## src/rtl/updown_pkg.sv

```systemverilog
// Shared definitions for the up/down sweep sequencer and its counter datapath.
package updown_pkg;

  // Sequencer states
  typedef enum logic [1:0] {
    ST_IDLE = 2'd0,
    ST_UP   = 2'd1,
    ST_DOWN = 2'd2,
    ST_DONE = 2'd3
  } state_e;

  // Count direction encoding, as seen on the dir output
  localparam logic DIR_UP = 1'b1;
  localparam logic DIR_DN = 1'b0;

  // Width of a prescaler that counts 0 .. div-1; never less than one bit
  function automatic int unsigned presc_width(input int unsigned div);
    return (div > 1) ? $clog2(div) : 1;
  endfunction

endpackage

```

## src/rtl/updown_core.sv

```systemverilog
// WIDTH-bit up/down counter datapath. A load overrides a pending step.
module updown_core
  import updown_pkg::*;
#(
  parameter int WIDTH = 4
) (
  input  logic             clk,
  input  logic             rst,
  input  logic             en,
  input  logic             dir,
  input  logic             load,
  input  logic [WIDTH-1:0] load_val,
  output logic [WIDTH-1:0] count
);

  logic [WIDTH-1:0] count_d;
  logic [WIDTH-1:0] count_q;

  // Next count: load first, otherwise step one in the requested direction
  always_comb begin
    count_d = count_q;
    if (load) begin
      count_d = load_val;
    end else if (en) begin
      if (dir == DIR_UP) begin
        count_d = count_q + 1'b1;
      end else begin
        count_d = count_q - 1'b1;
      end
    end
  end

  // Counter register, cleared by the asynchronous reset
  always_ff @(posedge clk or posedge rst) begin
    if (rst) begin
      count_q <= '0;
    end else begin
      count_q <= count_d;
    end
  end

  assign count = count_q;

endmodule

```

## src/rtl/updown_sweep_ctrl.sv

```systemverilog
// Triangular sweep sequencer: runs n sweeps lo -> hi -> lo on the counter
// datapath, one step every DIV clocks, with start/abort command handling.
module updown_sweep_ctrl
  import updown_pkg::*;
#(
  parameter int WIDTH   = 4,
  parameter int SWEEP_W = 4,
  parameter int DIV     = 1
) (
  input  logic               clk,
  input  logic               rst,
  input  logic               start,
  input  logic               abort,
  input  logic [WIDTH-1:0]   lo,
  input  logic [WIDTH-1:0]   hi,
  input  logic [SWEEP_W-1:0] n_sweeps,
  output logic [WIDTH-1:0]   count,
  output logic               dir,
  output logic               busy,
  output logic               done,
  output logic [SWEEP_W-1:0] sweep_cnt,
  output logic               cfg_err
);

  localparam int                 PRESC_W   = presc_width(DIV);
  localparam logic [PRESC_W-1:0] PRESC_MAX = PRESC_W'(DIV - 1);

  // Control state
  state_e             state_d,   state_q;
  logic               dir_d,     dir_q;
  logic               busy_d,    busy_q;
  logic               done_d,    done_q;
  logic               cfg_err_d, cfg_err_q;
  logic [SWEEP_W-1:0] sweep_d,   sweep_q;
  logic [PRESC_W-1:0] presc_d,   presc_q;

  // Run configuration captured on an accepted start
  logic [WIDTH-1:0]   lo_sh_d,   lo_sh_q;
  logic [WIDTH-1:0]   hi_sh_d,   hi_sh_q;
  logic [SWEEP_W-1:0] n_sh_d,    n_sh_q;

  // Datapath control and derived values
  logic               core_en;
  logic               core_load;
  logic [WIDTH-1:0]   core_load_val;
  logic [WIDTH-1:0]   count_w;
  logic [WIDTH-1:0]   step_val;
  logic [SWEEP_W-1:0] sweep_inc;
  logic [PRESC_W-1:0] presc_adv;
  logic               tick;

  updown_core #(
    .WIDTH (WIDTH)
  ) u_core (
    .clk      (clk),
    .rst      (rst),
    .en       (core_en),
    .dir      (dir_q),
    .load     (core_load),
    .load_val (core_load_val),
    .count    (count_w)
  );

  // Value the counter will hold after a step, used to detect the turn points
  always_comb begin
    if (dir_q == DIR_UP) begin
      step_val = count_w + 1'b1;
    end else begin
      step_val = count_w - 1'b1;
    end
    sweep_inc = sweep_q + 1'b1;
    tick      = (presc_q == PRESC_MAX);
    presc_adv = tick ? '0 : presc_q + 1'b1;
  end

  // Sequencer next-state, datapath control and registered-output decode
  always_comb begin
    state_d       = state_q;
    dir_d         = dir_q;
    busy_d        = busy_q;
    done_d        = 1'b0;
    cfg_err_d     = 1'b0;
    sweep_d       = sweep_q;
    presc_d       = presc_q;
    lo_sh_d       = lo_sh_q;
    hi_sh_d       = hi_sh_q;
    n_sh_d        = n_sh_q;
    core_en       = 1'b0;
    core_load     = 1'b0;
    core_load_val = lo_sh_q;

    case (state_q)
      ST_IDLE: begin
        presc_d = '0;
        if (start) begin
          if (lo < hi) begin
            lo_sh_d       = lo;
            hi_sh_d       = hi;
            n_sh_d        = n_sweeps;
            core_load     = 1'b1;
            core_load_val = lo;
            dir_d         = DIR_UP;
            sweep_d       = '0;
            busy_d        = 1'b1;
            state_d       = ST_UP;
          end else begin
            cfg_err_d = 1'b1;
          end
        end
      end

      ST_UP: begin
        if (abort) begin
          state_d = ST_IDLE;
          busy_d  = 1'b0;
          presc_d = '0;
        end else begin
          presc_d = presc_adv;
          if (tick) begin
            core_en = 1'b1;
            if (step_val == hi_sh_q) begin
              state_d = ST_DOWN;
              dir_d   = DIR_DN;
              presc_d = '0;
            end
          end
        end
      end

      ST_DOWN: begin
        if (abort) begin
          state_d = ST_IDLE;
          busy_d  = 1'b0;
          presc_d = '0;
        end else begin
          presc_d = presc_adv;
          if (tick) begin
            core_en = 1'b1;
            if (step_val == lo_sh_q) begin
              sweep_d = sweep_inc;
              presc_d = '0;
              // A zero sweep request never terminates on its own
              if ((n_sh_q != '0) && (sweep_inc == n_sh_q)) begin
                state_d = ST_DONE;
                busy_d  = 1'b0;
                done_d  = 1'b1;
              end else begin
                state_d = ST_UP;
                dir_d   = DIR_UP;
              end
            end
          end
        end
      end

      ST_DONE: begin
        state_d       = ST_IDLE;
        presc_d       = '0;
        core_load     = 1'b1;
        core_load_val = lo_sh_q;
        sweep_d       = n_sh_q;
      end

      default: begin
        state_d = ST_IDLE;
        busy_d  = 1'b0;
        presc_d = '0;
      end
    endcase
  end

  // Control registers with asynchronous reset
  always_ff @(posedge clk or posedge rst) begin
    if (rst) begin
      state_q   <= ST_IDLE;
      dir_q     <= DIR_UP;
      busy_q    <= 1'b0;
      done_q    <= 1'b0;
      cfg_err_q <= 1'b0;
      sweep_q   <= '0;
      presc_q   <= '0;
    end else begin
      state_q   <= state_d;
      dir_q     <= dir_d;
      busy_q    <= busy_d;
      done_q    <= done_d;
      cfg_err_q <= cfg_err_d;
      sweep_q   <= sweep_d;
      presc_q   <= presc_d;
    end
  end

  // Run configuration registers; only meaningful after an accepted start
  always_ff @(posedge clk) begin
    lo_sh_q <= lo_sh_d;
    hi_sh_q <= hi_sh_d;
    n_sh_q  <= n_sh_d;
  end

  assign count     = count_w;
  assign dir       = dir_q;
  assign busy      = busy_q;
  assign done      = done_q;
  assign sweep_cnt = sweep_q;
  assign cfg_err   = cfg_err_q;

endmodule

```

## config.mk

```make
export PLATFORM = ihp-sg13g2
export DESIGN_NAME = updown_sweep_ctrl
export DESIGN_NICKNAME = d
export VERILOG_FILES = /design/src/rtl/updown_pkg.sv /design/src/rtl/updown_core.sv /design/src/rtl/updown_sweep_ctrl.sv
export SDC_FILE = /design/constraint.sdc
export NUM_CORES = 1
export LEC_CHECK = 0
export ABC_CLOCK_PERIOD_IN_PS = 1910
export BUFFER_PORTS_ARGS = -buffer_cell sg13g2_buf_2
export CAP_MARGIN = 20
export CORE_ASPECT_RATIO = 0.8
export CORE_UTILIZATION = 55
export CTS_CLUSTER_DIAMETER = 40
export DETAILED_ROUTE_END_ITERATION = 8
export GPL_ROUTABILITY_DRIVEN = 0
export PLACE_DENSITY = 0.75
export RECOVER_POWER = 25
export SKIP_LAST_GASP = 1
export SYNTH_ARGS = -nofsm -noshare
export SYNTH_HDL_FRONTEND = slang
export SYNTH_SLANG_ARGS = --single-unit
```

## constraint.sdc

```tcl
create_clock -name clk -period 1.91 [get_ports clk]
set_input_delay 0.382 -clock clk [delete_from_list [all_inputs] [get_ports clk]]
set_output_delay 0.382 -clock clk [all_outputs]
set_load 0.005 [all_outputs]
```

**Yosys cells after proc, flatten, opt, wreduce, memory -nomap -nowiden**

Cells that the tools add are included.

- Output and inout port bits: 12
- Flip-flop bits (word level): 27
- Bits of input ports: 16

- Muxes and demuxes: 60
- Eq/ne operators: 21
- Order comparisons: 1
- Reduce and logical (&&, ||, !) cells: 13
- $add $sub $neg: 4

Operators by type and width:

| cell | count |
|---|---|
| two-way mux 4 bit | 11 |
| two-way mux 1 bit | 34 |
| inequality test 2 bit (second input constant) | 10 |
| two-way mux 2 bit | 9 |
| inequality test 3 bit (second input constant) | 5 |
| == test 4 bit | 3 |
| case mux 4 bit (3 select lines) | 1 |
| AND reduction 6 bit | 2 |
| AND reduction 10 bit | 1 |
| case mux 1 bit (3 select lines) | 3 |
| adder 4 x 1 -> 4 bit (second input constant) | 2 |
| case mux 2 bit (4 select lines) | 1 |
| AND reduction 7 bit | 1 |
| nonzero test 3 bit | 2 |
| == test 2 bit (second input constant) | 2 |
| < comparator 4 bit | 1 |
| nonzero test 4 bit | 1 |
| OR reduction 2 bit | 2 |
| subtractor 4 x 1 -> 4 bit (second input constant) | 1 |
| AND reduction 3 bit | 1 |
| == test 2 x 1 -> 1 bit (second input constant) | 1 |
| logical NOT 2 bit | 1 |
| case mux 1 bit (2 select lines) | 1 |
| nonzero test 2 bit | 1 |
| other kinds (2) | 2 |

**Depth between registers and ports, before layout**

- Word-level depth: 8
- Depth in mapped cells: 8

**Cells and area by module**

Synthesis repeated with hierarchy kept, for this count alone.

- Cells, all modules: 176
- Area total of the unflattened synthesis: 2937.4 um^2

By module, submodules not included:

| module | area each (um^2) | instances | cells an instance | seq. area each (um^2) |
|---|---|---|---|---|
| updown_sweep_ctrl | 2511.1 | 1 | 153 | 1077.8 |
| updown_core | 426.4 | 1 | 23 | 196.0 |

**Worst setup path before layout**

No wires, ideal clock.

- Kind: input port to flip-flop
- Start: input lo[1]
- End: register dir_q (netlist: dir)
- Data required time: 1785 ps
- Stages: 8
- Setup slack: 476 ps
- Arrival time: 1309 ps
- Path through: inv_1 a221oi_1 a221oi_1 nand3b_1 a22oi_1 buf_2 nor2b_1 a22oi_1

- Longest elaborated chain between the ends: 3

Ends and longest elaborated chain:

| element | line | source |
|---|---|---|
| start: declaration | updown_sweep_ctrl.sv:14 | `input logic [WIDTH-1:0] lo,` |
| < comparator 4 bit | updown_sweep_ctrl.sv:96 | `if (lo < hi) begin` |
| inequality test 2 bit (no line) | - |  |
| AND reduction 10 bit (no line) | - |  |
| end signal: assignment | updown_sweep_ctrl.sv:184 | `dir_q <= dir_d;` |
| end: declaration | updown_sweep_ctrl.sv:30 | `logic dir_d, dir_q;` |

No other way between the ends.
A chain may end at the register's enable or synchronous reset.

**Worst setup path after layout**

- Start: input lo[1]
- End: register u_core.count_q[0] (netlist: u_core.count[0])

- Longest elaborated chain between the ends: 5
- Elaborated cells on any way between the ends: 9
- Classes of those cells: 1 x order compare; 7 x mux; 1 x reduce/logical

Ends and longest elaborated chain:

| element | line | source |
|---|---|---|
| < comparator 4 bit (*) | updown_sweep_ctrl.sv:96 |  |
| two-way mux 1 bit / two-way mux 4 bit (equally long branches) | - |  |
| two-way mux 1 bit / two-way mux 4 bit (equally long branches) | updown_sweep_ctrl.sv:95 | `if (start) begin` |
| case mux 1 bit (2 select lines) / two-way mux 4 bit (equally long branches) | - |  |
| two-way mux 4 bit / nonzero test 2 bit (equally long branches) | - |  |
| end signal: assignment | updown_core.sv:38 | `count_q <= count_d;` |
| end: declaration | updown_core.sv:17 | `logic [WIDTH-1:0] count_q;` |

Mark *: on every way between the ends. The rest lies on a longest branch, timed or not.

==> impl_metrics.env <==
export IMPL_synth_area_leaders="dfrbpq_1 42%, mux2_1 11%, o21ai_1 4.5%"
export IMPL_cts_hold_buf=0
export IMPL_synth_compound_area_share_pct=13.2
export IMPL_dr_pass1_iters=4
export IMPL_grt_pass1_wl_mm=9.37
export IMPL_crit_type="in -> reg"
export IMPL_drive_above_1_share_pct=13.7
export IMPL_dp_hpwl_mm=4.65
export IMPL_yosysTopAreaCellShare_pct=41.7
export IMPL_p_leak_uw=0.131
export IMPL_hold_violations=0
export IMPL_fp_row_count=17
export IMPL_rr_startpoint="u_core.count[1]"
export IMPL_synth_seq_area_share_pct=41.7
export IMPL_powerDensity_nw_per_um2=668
export IMPL_synthToLayoutAreaGrowth_pct=13.8
export IMPL_cts_tree="built"
export IMPL_slew_headroom_pct=85.3
export IMPL_rsz0062_at_grt="false"
export IMPL_die_h_um=102
export IMPL_synth_common_cells="26 x dfrbpq_1, 18 x mux2_1, 15 x o21ai_1"
export IMPL_fanout_violations=0
export IMPL_worstPathRequired_ns=1.99
export IMPL_gr_usage_all_layers_pct=6.90
export IMPL_period_share_pct=82.1
export IMPL_clockRootBuffer="buf_4"
export IMPL_htree_levels=2
export IMPL_tap_cells=0
export IMPL_yosys_area_top_type="dfrbpq_1"
export IMPL_grt_ovfl_total=0
export IMPL_die_area_sq_um=12000
export IMPL_tightest_slew_ns=0.368
export IMPL_endpoint_kind="register"
export IMPL_pre_cts_ws_ns=0.154
export IMPL_min_delay_start="lo_sh_q[1]"
export IMPL_yosys_warnings=1
export IMPL_viasPerCell=6.03
export IMPL_crit_top_cell="a221oi_1"
export IMPL_skew_ns=0.00982
export IMPL_tns_ns=0
export IMPL_clockBufferDepth=2
export IMPL_yosysUniqueCellTypes=31
export IMPL_cts_clk_slew_worst_paths_ns=0.05
export IMPL_synth_seq_cells=26
export IMPL_grt_pass1_vias=1511
export IMPL_fin_nets=265
export IMPL_synth_most_common_cell="dfrbpq_1"
export IMPL_drc=0
export IMPL_crit_path_start="lo[1]"
export IMPL_slew_viol_final=0
export IMPL_synth_ff_type="dfrbpq_1"
export IMPL_hold_path_class="reg -> reg"
export IMPL_status="finished, final reports clean"
export IMPL_critPathLaunchType="primary input"
export IMPL_ioPinCount=28
export IMPL_crit_slowest_cell="a221oi_1"
export IMPL_die_w_um=118
export IMPL_grt_max_degree=9
export IMPL_antennaDiodeCount=0
export IMPL_synthCells=200
export IMPL_cts_sinks=26
export IMPL_wire_per_inst_um=23.3
export IMPL_route_vias_total=1502
export IMPL_io_buffers=27
export IMPL_synth_area_mux_share_pct=10.7
export IMPL_crit_fanout=7
export IMPL_first_iter_violations=89
export IMPL_drt_total_wl_mm=5.81
export IMPL_syn_area_sq_um=3060
export IMPL_antenna_found_initial=0
export IMPL_worstPathArrival_ns=1.65
export IMPL_antenna_left=0
export IMPL_max_stage_delay_ns=0.35
export IMPL_crit_chain="buf_2 -> inv_1 -> a221oi_1 -> a221oi_1 -> nand3b_1 -> a22oi_1 -> nand4_1 -> nand3_1"
export IMPL_setup_slack_ns=0.342
export IMPL_setup_violations=0
export IMPL_synth_comb_area_leader="simple AND/OR/NAND/NOR gates"
export IMPL_fmax_ghz=0.638
export IMPL_max_cap_viol_count=0
export IMPL_core_sq_um=5340
export IMPL_synth_xor_area_share_pct=4.75
export IMPL_avgSynthCellArea_sq_um=15.3
export IMPL_clk_latency_ns=0.20
export IMPL_vdd_drop_max_mv=6.31
export IMPL_period_needed_ns=1.57
export IMPL_initial_core_util_pct=57.3
export IMPL_cts_setup_buffers=0
export IMPL_synthSimpleGateAreaFrac_pct=25.1
export IMPL_cts_buffers=5
export IMPL_cts_resized=0
-- critical path, delay by kind of cell --
family / cells / cell delay [ns]
AO/OA/AOI/OAI: 3 / 0.72
buffers and inverters: 2 / 0.13
AND/OR/NAND/NOR: 3 / 0.41
-- cell type report --
cell class,count,area [sq um]
clock buffers,5,72.6
clock inverters,2,10.9
fillers,291,1860
inverters,11,59.9
multi-input cells,154,1640
flip-flops and latches,26,1270
tie cells,12,87.1
repair buffers,39,330
-- per-stage QoR --
step	instances	cell area (sq um)	total power, uW	utilization (%)	hold WS, ns
finish	249	3480	2330	65.2	0.318
floorplan	211	3140	1850	-	0.280
detailed placement	242	3400	2100	63.7	0.301
global placement	242	3400	2060	63.7	0.301
CTS	249	3480	2330	65.2	0.317
global route	249	3480	2470	65.2	0.322
-- registers in the layout, indices dropped and copies added, names as in the netlist --
name / count
busy: 1
cfg_err: 1
dir: 1
done: 1
hi_sh_q: 4
lo_sh_q: 4
n_sh_q: 4
state_q: 2
sweep_cnt: 4
u_core.count: 4
-- layer usage --
| layer | wire (um) | vias up | track usage, % |
|---|---|---|---|
| Metal5 | 0 | - | 0 |
| Metal4 | 194 | 0 | 0 |
| Metal3 | 2750 | 44 | 11.4 |
| Metal2 | 2860 | 671 | 16.8 |
| Metal1 | - | 787 | - |
-- worst paths after layout --
| kind | cells past startpoint | endpoint | slack, ns |
|---|---|---|---|
| setup / recovery | 8 | u_core.count[0] | 0.34 |
| hold / removal | 2 | lo_sh_q[1] | 0.32 |
| setup reg to reg | 7 | busy | 0.45 |
| hold reg to reg | 2 | lo_sh_q[1] | 0.32 |
| max in group asynchronous | 3 | state_q[0] | 1.10 |
| min in group asynchronous | 2 | busy | 0.51 |
-- layout by cell type, fill, tap and decap left out --
cell type,instances
a21o_1,3
nor2_1,12
dfrbpq_1,26
xnor2_1,3
a221oi_1,3
buf_1,13
a21oi_2,1
xor2_1,7
nor4_1,1
a22oi_1,5
a21oi_1,13
inv_1,13
nand2b_2,1
and4_1,1
tiehi,12
and3_1,1
nor3_1,3
nand4_1,3
mux2_1,18
nand3b_1,2
o21ai_1,15
nand2b_1,11
and2_1,7
or2_1,4
nand3_1,10
or3_1,1
buf_2,26
nor2b_1,14
buf_4,5
nand2_2,1
nand2_1,14
-- report_power, final --
part | internal [uW] | total (uW) | switching (uW)
clock network | 100 | 219 | 119
registers | 1020 | 1170 | 150
logic | 490 | 932 | 441
total | 1610 | 2330 | 710
-- kinds of logic (layout without fill, tap and decap cells) --
group / Yosys count / after routing
AOI/OAI and AO/OA: 40 / 40
xor gates and xnor gates: 10 / 10
other: 1 / 12
and+or+nand+nor: 86 / 86
muxes: 18 / 18
buffers and inverters: 19 / 57
DFF: 26 / 26
Power figures use the tool's default switching activity.
